==> src/rtl/hwpe_evt_irq_ctrl_pkg.sv <==
`default_nettype none
// ============================================================================
// Module      : hwpe_evt_irq_ctrl_pkg
// Description : Shared register map, counter width and byte-enable helper for
//               the HWPE event-to-interrupt controller.
// Revision    : 1.0 - initial release
// ============================================================================
package hwpe_evt_irq_ctrl_pkg;

  // Word offsets decoded from periph_addr_i[4:2]
  localparam logic [2:0] REG_PENDING   = 3'd0;
  localparam logic [2:0] REG_MASK      = 3'd1;
  localparam logic [2:0] REG_SET       = 3'd2;
  localparam logic [2:0] REG_EVT_COUNT = 3'd3;

  // Width of the saturating event counter
  localparam int unsigned EVT_COUNT_W = 32;

  // Expand 4 byte enables into a 32-bit bit mask
  function automatic logic [31:0] be_to_bitmask(input logic [3:0] be);
    logic [31:0] m;
    m = '0;
    for (int b = 0; b < 4; b++) begin
      m[b*8 +: 8] = {8{be[b]}};
    end
    return m;
  endfunction

endpackage
`default_nettype wire

==> src/rtl/hwpe_evt_irq_ctrl_popcount.sv <==
`default_nettype none
// ============================================================================
// Module      : hwpe_evt_irq_ctrl_popcount
// Description : Combinational population count of an input vector.
// Revision    : 1.0 - initial release
// ============================================================================
module hwpe_evt_irq_ctrl_popcount #(
  parameter int unsigned INPUT_WIDTH = 9,
  localparam int unsigned CNT_W = $clog2(INPUT_WIDTH + 1)
) (
  input  logic [INPUT_WIDTH-1:0] data_i,
  output logic [CNT_W-1:0]       popcount_o
);

  // Ripple sum of all set bits
  always_comb begin
    popcount_o = '0;
    for (int i = 0; i < INPUT_WIDTH; i++) begin
      popcount_o = popcount_o + CNT_W'(data_i[i]);
    end
  end

endmodule
`default_nettype wire

==> src/rtl/hwpe_evt_irq_ctrl.sv <==
`default_nettype none
// ============================================================================
// Module      : hwpe_evt_irq_ctrl
// Description : Latches per-core HWPE events into pending bits, masks them
//               onto the cores' mxip lines and counts events; controlled via
//               a zero-wait-state periph slave port.
// Revision    : 1.0 - initial release
// ============================================================================
module hwpe_evt_irq_ctrl
  import hwpe_evt_irq_ctrl_pkg::*;
#(
  parameter int unsigned NrCores   = 9,
  parameter int unsigned AddrWidth = 32,
  parameter int unsigned DataWidth = 32
) (
  input  logic                 clk_i,
  input  logic                 rst_ni,
  input  logic [NrCores-1:0]   hwpe_evt_i,
  input  logic [NrCores-1:0]   mxip_i,
  output logic [NrCores-1:0]   mxip_o,
  input  logic                 periph_req_i,
  output logic                 periph_gnt_o,
  input  logic [AddrWidth-1:0] periph_addr_i,
  input  logic                 periph_we_i,
  input  logic [3:0]           periph_be_i,
  input  logic [DataWidth-1:0] periph_wdata_i,
  output logic                 periph_rvalid_o,
  output logic [DataWidth-1:0] periph_rdata_o
);

  localparam int unsigned POP_W = $clog2(NrCores + 1);

  logic [NrCores-1:0]     pending_q, pending_d;
  logic [NrCores-1:0]     mask_q, mask_d;
  logic [EVT_COUNT_W-1:0] evt_count_q, evt_count_d;
  logic                   rvalid_q, rvalid_d;
  logic [31:0]            rdata_q, rdata_d;

  logic [POP_W-1:0]       evt_popcnt;
  logic [EVT_COUNT_W:0]   cnt_sum;
  logic [2:0]             reg_idx;
  logic                   wr_en, rd_en;
  logic [31:0]            be_mask;
  logic [NrCores-1:0]     be_bits, wr_bits;
  logic                   unused_bits;

  assign reg_idx      = periph_addr_i[4:2];
  assign wr_en        = periph_req_i &  periph_we_i;
  assign rd_en        = periph_req_i & ~periph_we_i;
  assign be_mask      = be_to_bitmask(periph_be_i);
  assign be_bits      = be_mask[NrCores-1:0];
  assign wr_bits      = periph_wdata_i[NrCores-1:0] & be_bits;
  assign unused_bits  = ^{periph_addr_i, periph_wdata_i};

  // No wait states: every request is accepted in the cycle it appears
  assign periph_gnt_o = periph_req_i;

  hwpe_evt_irq_ctrl_popcount #(
    .INPUT_WIDTH (NrCores)
  ) i_evt_popcount (
    .data_i     (hwpe_evt_i),
    .popcount_o (evt_popcnt)
  );

  // Pending: W1C then W1S, with new events applied last so a set always wins
  always_comb begin
    pending_d = pending_q;
    if (wr_en && (reg_idx == REG_PENDING)) pending_d = pending_d & ~wr_bits;
    if (wr_en && (reg_idx == REG_SET))     pending_d = pending_d | wr_bits;
    pending_d = pending_d | hwpe_evt_i;
  end

  // Mask: byte-enabled read-modify-write
  always_comb begin
    mask_d = mask_q;
    if (wr_en && (reg_idx == REG_MASK)) mask_d = (mask_q & ~be_bits) | wr_bits;
  end

  // Event counter: saturating accumulate; a clear restarts from this cycle's events
  always_comb begin
    cnt_sum     = {1'b0, evt_count_q} + (EVT_COUNT_W + 1)'(evt_popcnt);
    evt_count_d = cnt_sum[EVT_COUNT_W] ? '1 : cnt_sum[EVT_COUNT_W-1:0];
    if (wr_en && (reg_idx == REG_EVT_COUNT) && (|periph_be_i)) begin
      evt_count_d = EVT_COUNT_W'(evt_popcnt);
    end
  end

  // Response: one-cycle rvalid, data from pre-update register state, 0 for writes
  always_comb begin
    rvalid_d = periph_req_i;
    rdata_d  = '0;
    if (rd_en) begin
      case (reg_idx)
        REG_PENDING:   rdata_d = 32'(pending_q);
        REG_MASK:      rdata_d = 32'(mask_q);
        REG_EVT_COUNT: rdata_d = evt_count_q;
        default:       rdata_d = '0;
      endcase
    end
  end

  // State registers with synchronous active-low reset
  always_ff @(posedge clk_i) begin
    if (!rst_ni) begin
      pending_q   <= '0;
      mask_q      <= '1;
      evt_count_q <= '0;
      rvalid_q    <= 1'b0;
      rdata_q     <= '0;
    end else begin
      pending_q   <= pending_d;
      mask_q      <= mask_d;
      evt_count_q <= evt_count_d;
      rvalid_q    <= rvalid_d;
      rdata_q     <= rdata_d;
    end
  end

  assign periph_rvalid_o = rvalid_q;
  assign periph_rdata_o  = rdata_q;

  // External lines pass straight through; internal sources are suppressed in reset
  assign mxip_o = rst_ni ? ((pending_q & mask_q) | mxip_i) : mxip_i;

endmodule
`default_nettype wire
==> config.mk <==
export PLATFORM = ihp-sg13g2
export DESIGN_NAME = hwpe_evt_irq_ctrl
export DESIGN_NICKNAME = d
export VERILOG_FILES = /design/src/rtl/hwpe_evt_irq_ctrl_pkg.sv /design/src/rtl/hwpe_evt_irq_ctrl_popcount.sv /design/src/rtl/hwpe_evt_irq_ctrl.sv
export SDC_FILE = /design/constraint.sdc
export NUM_CORES = 1
export LEC_CHECK = 0
export ABC_CLOCK_PERIOD_IN_PS = 2120
export BUFFER_PORTS_ARGS = -buffer_cell sg13g2_buf_2
export CAP_MARGIN = 20
export CELL_PAD_IN_SITES_DETAIL_PLACEMENT = 1
export CELL_PAD_IN_SITES_GLOBAL_PLACEMENT = 2
export CORE_MARGIN = 20
export CORE_UTILIZATION = 31
export CTS_CLUSTER_SIZE = 8
export DETAILED_ROUTE_END_ITERATION = 8
export PLACE_DENSITY_LB_ADDON = 0.15
export SETUP_SLACK_MARGIN = 0.15
export SLEW_MARGIN = 10
export SYNTH_ARGS = -nofsm -noshare
export SYNTH_HDL_FRONTEND = slang
export SYNTH_SLANG_ARGS = --single-unit
==> constraint.sdc <==
create_clock -name clk_i -period 2.12 [get_ports clk_i]
set_input_delay 0.424 -clock clk_i [delete_from_list [all_inputs] [get_ports clk_i]]
set_output_delay 0.424 -clock clk_i [all_outputs]
set_load 0.02 [all_outputs]
==> run_results.csv, run 1 <==
group,metric,value,unit
run_status,status,"finished with violations",
run_status,failed_checks,"max-fanout violations, negative setup slack",
worst_setup_path,start_kind,"input pin",
layout,area_growth,36.3,%
synth,yosys_warnings,1,
layout,fin_cells,887,
cts,path_clk_slew,30,ps
sta,finClkSkew,11.5,ps
detailed_routing,drtAntennaViolNets,0,
synth,ys_seq_area_share,45.2,%
sta,finalSetupViolCount,22,
cts,cts_tree,"done",
synth,synth_cell_type_count,36,
sta,hold_viol_final,0,
sta,fmax,0.457,GHz
sta,finalSetupTns,-499,ps
worst_setup_path,path_cells,"buf_2 -> xor2_1 -> buf_1 -> or2_1 -> mux2_1 -> mux2_1 -> nor2b_2 -> buf_1 -> nor3_2 -> or4_1 -> a22oi_1 -> buf_8 -> buf_1 -> a21oi_2 -> buf_1 -> nor4_2 -> nor4_1",
sta,fin_ws,-69.4,ps
power,power,0.00461,W
sta,post-route-period-util,103,%
sta,worst_pin_slew,331,ps
die,core_area,28300,sq um
layout,multi_input_area,4460,sq um
layout,antennaDiodeCount,0,
sta,rsz0062_at_grt,"yes",
run,drv_cap,0,
power,power_density,376,nW/um^2
die,boundaryPins,133,
sta,drv_slew,0,
cts,ctsRootBufferMaster,"buf_8",
cts,clockBufferDepth,2,
cts,cts_hold_buf,0,
layout,nets,966,
placement,dp_cells,824,
die,die_h,210,microns
worst_setup_path,endpoint_kind,"flip-flop",
detailed_routing,drt_iter0_drc,248,
sta,relSlewSlack,86.8,%
detailed_routing,totalWireLength,22000,microns
placement,gp_congestion,0.521,
global_routing,groute.usage.overall,6.69,%
placement,portBuffers,80,
detailed_routing,dr.pass1.iters,4,
layout,fin_util,43.4,%
cts,clock_sinks,83,
worst_setup_path,max_stage_delay,210,ps
worst_setup_path,crit_fanout,7,
global_routing,grt_pass1_wl,34000,microns
worst_setup_path,worstPathRequired,2290,ps
worst_setup_path,worstSetupPathType,"input pin to flip-flop",
synth,synth_flop_cell,"dfrbpq_1",
power,vdd_drop_max,6.82,mV
synth,synth_area,9000,sq um
die,start_util,31.9,%
worst_setup_path,slowest_stage,"or4_1",
detailed_routing,drc,0,
detailed_routing,avgRoutedWirePerCell,24.8,microns
detailed_routing,vias_per_cell,5.53,
global_routing,grt-ovfl-total,0,
die,nWellTaps,0,
placement,dpl.hpwl,17300,microns
cts,cts_htree_levels,4,
layout,final.fill_count,2033,
global_routing,grt_antenna_before_repair,0,
global_routing,grt_pass1_vias,5164,
die,row_count,44,
die,die_w,210,microns
synth,syn_inst,598,
worst_hold_path,min-delay-path-class,"flip-flop to flip-flop",
layout,seqCellArea,4070,sq um
worst_setup_path,cp.arrival,2360,ps
cts,cts_buffers,17,
power,leakage,988,nW
layout,drive_gt1_share,18.8,%
cts,clock_latency,300,ps
detailed_routing,vias,4907,
worst_setup_path,path_common_cell,"buf_1",
sta,fin_crit,2190,ps
die,dieArea,44300,sq um
global_routing,grt_max_degree,17,
sta,drv_fanout,1,
worst_setup_path,critical_path_buf_inv_count,6,
synth,syn_avg_cell_area,15.1,sq um
worst_setup_path,crit_family,"simple AND/OR/NAND/NOR gates",
synth,synth_seq_cells,83,
-- cells in the mapped netlist, drive strengths merged (13+ instances only) --
cell type   n  share of area [%]
inv        33                2.0
nor3       33                3.3
o21ai      41                4.1
nand2b     14                1.4
buf        44                4.9
dfrbpq     83                 45
mux2       16                3.2
and2       37                3.7
nand2      69                5.6
a221oi     13                2.1
a21oi      41                4.5
xnor2      14                2.3
nand3      50                5.0
nor2       31                2.5
-- cell families after synthesis --
family	share of synthesized area, %
AO/OA/AOI/OAI	12.9
XOR/XNOR	2.90
buffers and inverters	6.89
flip-flops	45.2
multiplexers	3.24
other	0.0806
AND/OR/NAND/NOR	28.9
-- stage by stage --
step	hold WS, ps	setup WS, ps	cell area (sq um)
3_5_place_dp	290	-437	10800
4_1_cts	289	-32.6	12100
2_1_floorplan	264	-145	9700
3_3_place_gp	285	-363	10800
6_report	295	-69.4	12300
5_1_grt	276	-218	12300
-- state kept, by name, summed over array words and instances, names as in the netlist --
name,flops
evt_count_q,32
periph_rvalid_o,1
pending_q,9
periph_rdata_o,32
mask_q,9
-- routing by layer --
metal	track usage, %	routed length (microns)
Metal2	17.3	12500
Metal3	10.1	8970
Metal4	0.209	513
Metal5	0	0
-- worst paths after layout --
| path | start | endpoint | slack (ps) | cells past startpoint |
|---|---|---|---|---|
| hold reg to reg | evt_count_q[29]$_SDFF_PP0_ | periph_rdata_o[29]$_SDFF_PN0_ | 290 | 1 |
| hold / removal | evt_count_q[29]$_SDFF_PP0_ | periph_rdata_o[29]$_SDFF_PN0_ | 290 | 1 |
| setup / recovery | hwpe_evt_i[2] | evt_count_q[2]$_SDFF_PN0_ | -70 | 17 |
| setup reg to reg | evt_count_q[7]$_SDFF_PP0_ | evt_count_q[27]$_SDFF_PP0_ | 270 | 12 |
-- repair_timing --
item | in CTS | in global routing
setup buffers | 18 | 15
endpoints found under the hold margin | 0 | 0
endpoints found under the setup margin | 32 | 32
pin swaps | 33 | 6
gates resized for setup | 41 | 7
-- power by group --
part	internal (W)	total (W)	switching (W)
registers	0.00218	0.00225	0.0000610
logic	0.000343	0.000691	0.000348
clock network	0.00115	0.00168	0.000527
total	0.00368	0.00461	0.000936
-- final cells by class --
cell class	count	share of cell area [%]
multi-input cells	437	36.3
flip-flops and latches	83	33.1
repair buffers	221	17.5
clock buffers	17	6.10
tie cells	83	4.91
inverters	33	1.46
clock inverters	13	0.576
-- layout by cell type (no fill, tap or decap), drive strengths merged, types with 12 or more instances in the layout --
| master | n |
|---|---|
| buf | 238 |
| dfrbpq | 83 |
| tiehi | 83 |
| nand2 | 69 |
| nand3 | 50 |
| inv | 46 |
| o21ai | 41 |
| a21oi | 41 |
| and2 | 37 |
| nor3 | 33 |
| nor2 | 31 |
| mux2 | 16 |
| nand2b | 14 |
| xnor2 | 14 |
| a221oi | 13 |
| a22oi | 12 |
| nor4 | 12 |
Power figures use the tool's default switching activity.
==> run 2, diff against run 1 <==
--- a/config.mk
+++ b/config.mk
@@ -16,7 +16,9 @@
 export DETAILED_ROUTE_END_ITERATION = 8
 export PLACE_DENSITY_LB_ADDON = 0.15
 export SETUP_SLACK_MARGIN = 0.15
+export SKIP_LAST_GASP = 1
 export SLEW_MARGIN = 10
 export SYNTH_ARGS = -nofsm -noshare
 export SYNTH_HDL_FRONTEND = slang
+export SYNTH_HIERARCHICAL = 1
 export SYNTH_SLANG_ARGS = --single-unit
==> run_results.csv, run 2 <==
group,metric,value,unit
die,core_area,27200,sq um
worst_setup_path,reg2reg_to,"evt_count_q[28]$_SDFF_PP0_",
worst_setup_path,rr_startpoint,"evt_count_q[7]$_SDFF_PP0_",
synth,yosys_warnings,4,
worst_hold_path,min_path_cells,1,
cts,cts_buffers,17,
run_status,status,"finished with violations",
sta,fin_crit,2370,ps
power,power_density,388,nW/um^2
die,start_util,32.2,%
worst_setup_path,rr_worst_depth,7,
sta,worst_pin_slew,333,ps
layout,final.fill_count,1961,
die,die_w,208,microns
power,vdd_drop_max,17.7,mV
sta,rsz0062_at_grt,"yes",
sta,hold_viol_final,0,
worst_setup_path,cp.arrival,2540,ps
synth,synth_comb_area_leader,"simple AND/OR/NAND/NOR gates",
synth,synth_flop_cell,"dfrbpq_1",
detailed_routing,dr_wl_metal3,8330,microns
worst_hold_path,min_from,"evt_count_q[26]$_SDFF_PP0_",
power,combPwrFrac,13.7,%
synth,synth_seq_cells,83,
power,p_sw_share,20.4,%
cts,clock_latency,300,ps
placement,dpl.hpwl,16400,microns
layout,seqCellArea,4070,sq um
synth,synth_xor_xnor_area_share,3.81,%
global_routing,grt_antenna_before_repair,0,
worst_setup_path,endpoint_kind,"flip-flop",
synth,yosysTopAreaCell,"dfrbpq_1",
synth,synth_compound_area_share,9.58,%
global_routing,groute.usage.overall,6.50,%
sta,post-route-period-util,112,%
detailed_routing,drtAntennaViolNets,0,
power,p_clk_share,37.1,%
worst_hold_path,min_to,"periph_rdata_o[26]$_SDFF_PN0_",
sta,finClkSkew,6.11,ps
synth,synth_most_common_cell,"dfrbpq_1",
sta,finalSetupTns,-6830,ps
power,p_sw,0.000929,W
die,boundaryPins,133,
synth,ys_top_cells_by_area,"dfrbpq_1, mux2_1, nand2_1",
die,nWellTaps,0,
layout,area_growth,33.7,%
sta,fin_ws,-248,ps
worst_setup_path,worstSetupPathType,"input pin to flip-flop",
detailed_routing,vias_per_cell,5.34,
power,leakage,956,nW
synth,synth_cell_type_count,34,
layout,mostFrequentLayoutCells,"buf_2, buf_1, dfrbpq_1, tiehi, nand2_1",
worst_setup_path,r2r_slack,550,ps
detailed_routing,dr.pass1.iters,4,
detailed_routing,vias,4376,
global_routing,grt_pass1_vias,4674,
synth,synth_area,8770,sq um
global_routing,grt-ovfl-total,0,
worst_setup_path,worstPathRequired,2290,ps
detailed_routing,drc,0,
synth,synth_simple_gate_area_share,26.7,%
die,row_count,43,
global_routing,grt_max_degree,17,
detailed_routing,wl_metal4,250,microns
synth,synth_common_cells,"dfrbpq_1, nand2_1, nand3_1, o21ai_1, and2_1",
layout,multi_input_area,4230,sq um
synth,synthMuxAreaShare,6.69,%
run,drv_cap,0,
cts,cts_htree_levels,4,
detailed_routing,totalWireLength,20800,microns
layout,nets,899,
worst_setup_path,crit_fanout,5,
cts,clock_sinks,83,
synth,synth_top_area_share,46.4,%
sta,drv_fanout,1,
worst_hold_path,min-delay-path-class,"flip-flop to flip-flop",
run_status,failed_checks,"max-fanout violations, negative setup slack",
power,power,0.00455,W
detailed_routing,avgRoutedWirePerCell,25.4,microns
detailed_routing,drt_iter0_drc,152,
sta,drv_slew,0,
layout,mostFrequentLayoutCell,"buf_2",
die,dieArea,43300,sq um
layout,antennaDiodeCount,0,
layout,drive_gt1_share,20.7,%
placement,portBuffers,80,
cts,cts_tree,"done",
global_routing,grt_pass1_wl,31700,microns
sta,fmax,0.422,GHz
cts,path_clk_slew,30,ps
synth,syn_avg_cell_area,15.9,sq um
synth,ys_seq_area_share,46.4,%
cts,ctsRootBufferMaster,"buf_8",
power,p_int,0.00362,W
cts,cts_hold_buf,0,
synth,syn_inst,552,
layout,fin_util,43.1,%
sta,finalSetupViolCount,32,
placement,place_ws,-638,ps
sta,relSlewSlack,86.7,%
detailed_routing,metal2Wirelength,12300,microns
cts,clockBufferDepth,2,
placement,gp_congestion,0.535,
power,power.share.sequential,49.2,%
die,die_h,208,microns
worst_setup_path,start_kind,"input pin",
-- run 2: power by group through the flow --
| stage | clock network, W | registers [W] | logic [W] |
|---|---|---|---|
| after global placement | 0 | 0.00225 | 0.000520 |
| after global routing | 0.00180 | 0.00224 | 0.000686 |
| final | 0.00169 | 0.00224 | 0.000624 |
| after detailed placement | 0 | 0.00225 | 0.000542 |
| after floorplan | 0 | 0.00220 | 0.000395 |
| after CTS | 0.00173 | 0.00223 | 0.000576 |
-- run 2: kinds of logic after synthesis --
| group | after synthesis |
|---|---|
| other | 1 |
| buffers and inverters | 73 |
| DFF | 83 |
| muxes | 32 |
| and+or+nand+nor | 255 |
| AOI/OAI and AO/OA | 85 |
| xor gates and xnor gates | 23 |
-- run 2: final cells by class --
type	count	share of cell area, %
inverters	26	1.21
flip-flops and latches	83	34.7
multi-input cells	395	36.1
repair buffers	203	15.9
tie cells	83	5.14
clock inverters	13	0.604
clock buffers	17	6.39
-- run 2: per-layer routing --
layer | up-vias | track usage (%) | part of all wire [%]
Metal1 | 2410 | - | -
Metal2 | 1923 | 17.1 | 59
Metal3 | 43 | 9.59 | 40
Metal4 | 0 | 0.155 | 1.2
Metal5 | - | 0 | 0
-- run 2: worst max-delay path by stage --
stage          cells after the start          start                         end
2_1_floorplan                     15  hwpe_evt_i[5]  evt_count_q[27]$_SDFF_PP0_
3_3_place_gp                      17  hwpe_evt_i[5]  evt_count_q[14]$_SDFF_PP0_
3_5_place_dp                      17  hwpe_evt_i[5]  evt_count_q[15]$_SDFF_PP0_
4_1_cts                           17  hwpe_evt_i[3]  evt_count_q[30]$_SDFF_PP0_
5_1_grt                           18  hwpe_evt_i[5]  evt_count_q[31]$_SDFF_PP0_
6_report                          18  hwpe_evt_i[5]  evt_count_q[30]$_SDFF_PP0_
-- run 2: stage by stage --
stage                     hold slack [ps]  cell area, sq um  std cells
final                                 302             11700        820
after CTS                             287             11600        811
after global routing                  281             11700        820
after global placement                293             10500        763
after floorplan                       273              9420        634
after detailed placement              301             10500        763
-- run 2: critical path: stages --
cell and delay, ps:
buf_16 60, xnor2_1 140, xnor2_1 140, buf_2 130, mux2_2 210, o21ai_1 120, a21oi_2 80, a21oi_2 80
xor2_1 110, buf_2 120, buf_1 100, a21oi_2 70, a21oi_2 120, nand3_1 140, a21oi_2 170, buf_2 130
and4_1 160, nor3_2 40
-- run 2: timing repair --
action / CTS / global route
gates resized for setup: 18 / 23
endpoints found under the setup margin: 32 / 32
pin swaps: 24 / 25
setup buffers: 18 / 9
==> run 3, diff against run 2 <==
--- a/config.mk
+++ b/config.mk
@@ -14,7 +14,8 @@
 export CORE_UTILIZATION = 31
 export CTS_CLUSTER_SIZE = 8
 export DETAILED_ROUTE_END_ITERATION = 8
-export PLACE_DENSITY_LB_ADDON = 0.15
+export PLACE_DENSITY = 0.79
+export RECOVER_POWER = 50
 export SETUP_SLACK_MARGIN = 0.15
 export SKIP_LAST_GASP = 1
 export SLEW_MARGIN = 10
==> run_results.csv, run 3 (synthesized netlist as in run 2, its figures left out) <==
group,metric,value,unit
placement,gp_congestion,0.507,
die,die_h,208,microns
run_status,failed_checks,"max-fanout violations, negative setup slack",
sta,drv_slew,0,
worst_setup_path,crit_fanout,5,
sta,hold_viol_final,0,
worst_setup_path,endpoint_kind,"flip-flop",
global_routing,groute.usage.overall,6.49,%
die,die_w,208,microns
layout,area_growth,33.6,%
detailed_routing,dr.pass1.iters,4,
die,row_count,43,
worst_setup_path,r2r_slack,490,ps
worst_hold_path,min_to,"periph_rvalid_o$_SDFF_PN0_",
worst_setup_path,worstPathRequired,2290,ps
worst_setup_path,rr_worst_depth,7,
power,power.share.sequential,48.9,%
global_routing,grt_max_degree,17,
cts,clock_sinks,83,
detailed_routing,vias,4548,
cts,path_clk_slew,30,ps
die,boundaryPins,133,
detailed_routing,drt_iter0_drc,267,
run_status,status,"finished with violations",
cts,cts_htree_levels,4,
global_routing,grt_pass1_wl,32100,microns
sta,post-route-period-util,109,%
global_routing,grt_pass1_vias,4702,
sta,finalSetupViolCount,32,
layout,mostFrequentLayoutCells,"buf_1, dfrbpq_1, tiehi, nand2_1, buf_2",
sta,fmax,0.433,GHz
sta,finalSetupTns,-4690,ps
worst_setup_path,worstSetupPathType,"input pin to flip-flop",
worst_setup_path,max_stage_delay,200,ps
placement,place_ws,-552,ps
worst_setup_path,critical_path_buf_inv_count,5,
detailed_routing,drc,0,
cts,ctsRootBufferMaster,"buf_8",
sta,fin_ws,-188,ps
power,power_density,390,nW/um^2
power,p_sw_share,20.2,%
detailed_routing,totalWireLength,20900,microns
die,core_area,27200,sq um
worst_setup_path,path_common_cell,"o21ai_1",
worst_setup_path,cp.depth,18,
placement,portBuffers,80,
sta,worst_pin_slew,334,ps
layout,drive_gt1_share,15.8,%
sta,rsz0062_at_grt,"yes",
sta,fin_crit,2310,ps
detailed_routing,vias_per_cell,5.57,
global_routing,grt-ovfl-total,0,
power,vdd_drop_max,4.22,mV
sta,relSlewSlack,86.7,%
cts,clockBufferDepth,2,
die,dieArea,43300,sq um
worst_hold_path,min_path_cells,2,
worst_setup_path,path_cells,"buf_16 -> xnor2_1 -> xnor2_1 -> buf_8 -> mux2_2 -> o21ai_1 -> a221oi_1 -> o21ai_1 -> xnor2_1 -> buf_2 -> a21oi_2 -> o21ai_1 -> nor2_2 -> buf_2 -> o21ai_1 -> buf_8 -> mux2_1 -> nand3_1",
power,p_int,0.00364,W
die,nWellTaps,0,
cts,clock_latency,300,ps
power,leakage,954,nW
layout,mostFrequentLayoutCell,"buf_1",
worst_hold_path,min_from,"periph_req_i",
worst_setup_path,crit_family,"compound AO/OA/AOI/OAI gates",
worst_hold_path,min-delay-path-class,"input pin to flip-flop",
sta,finClkSkew,4.68,ps
placement,dpl.hpwl,16200,microns
layout,antennaDiodeCount,0,
layout,nets,896,
worst_setup_path,cp.arrival,2480,ps
worst_setup_path,reg2reg_to,"evt_count_q[26]$_SDFF_PP0_",
power,p_clk_share,36.8,%
worst_setup_path,slowest_stage,"mux2_2",
die,start_util,32.2,%
sta,drv_fanout,1,
detailed_routing,drtAntennaViolNets,0,
worst_setup_path,rr_startpoint,"evt_count_q[7]$_SDFF_PP0_",
cts,cts_tree,"done",
power,p_sw,0.000924,W
detailed_routing,avgRoutedWirePerCell,25.6,microns
power,combPwrFrac,14.3,%
cts,cts_buffers,17,
run,drv_cap,0,
sta,hold_ws,306,ps
global_routing,grt_antenna_before_repair,0,
cts,cts_hold_buf,0,
worst_setup_path,start_kind,"input pin",
[run 3: changes by cell type in the layout (fill, tap and decap cells not counted)]
cell     change
a21oi_2      -2
buf_8        +6
nor2_1       +1
nor2b_2      -1
buf_2       -44
a21oi_1      +2
buf_4        +1
buf_1       +34
nor2_2       -1
nor2b_1      +1
[run 3: timing repair]
item                                    4_1_cts  5_1_grt
setup buffers                                13       11
pin swaps                                    32       24
endpoints found under the hold margin         0        0
resized for setup                            30       10
gates cloned                                  0        0
endpoints found under the setup margin       32       32
[run 3: worst register-to-register path, stage delays in order (launching register included)]
cell and delay [ps]:
dfrbpq_1 250, nand4_1 280, nor4_2 260, nand3_1 160
o21ai_1 160, buf_8 120, nand4_1 120, mux2_1 160
[run 3: cell type report]
class | instances | area, sq um
fill | 1959 | 15500
timing repair buffer | 200 | 1860
sequential | 83 | 4070
clock buffer | 17 | 749
tie | 83 | 602
clock inverter | 13 | 70.8
inverter | 26 | 142
multi-input combinational | 395 | 4210
[run 3: per-stage QoR]
step           power, W  cell area [sq um]  cells  util, %
2_1_floorplan   0.00260               9420    634        -
3_3_place_gp    0.00277              10500    763     38.5
3_5_place_dp    0.00279              10500    763     38.5
4_1_cts         0.00456              11600    806     42.7
5_1_grt         0.00473              11700    817     43.0
6_report        0.00456              11700    817     43.0
[run 3: worst max path at each step]
stage	endpoint	start	slack (ps)
after floorplan	evt_count_q[27]$_SDFF_PP0_	hwpe_evt_i[5]	-320
after global placement	evt_count_q[19]$_SDFF_PP0_	hwpe_evt_i[7]	-440
after detailed placement	evt_count_q[11]$_SDFF_PP0_	hwpe_evt_i[7]	-550
after CTS	evt_count_q[21]$_SDFF_PP0_	hwpe_evt_i[3]	-150
after global routing	evt_count_q[19]$_SDFF_PP0_	hwpe_evt_i[5]	-340
final	evt_count_q[19]$_SDFF_PP0_	hwpe_evt_i[5]	-190
[run 3: per-layer routing]
metal   routed length (microns)  vias to the layer above  track usage, %  part of all wire, %
Metal5                        0                        -               0                    0
Metal3                     7980                       92            9.02                   38
Metal4                      615                        0           0.218                  2.9
Metal2                    12300                     2046            17.7                   59
Metal1                        -                     2410               -                    -
[run 3: power groups by stage]
stage | Sequential [W] | Combinational (W) | Clock, W
floorplan | 0.00220 | 0.000395 | 0
global placement | 0.00225 | 0.000519 | 0
detailed placement | 0.00225 | 0.000539 | 0
CTS | 0.00223 | 0.000612 | 0.00171
global route | 0.00224 | 0.000714 | 0.00177
finish | 0.00223 | 0.000654 | 0.00168
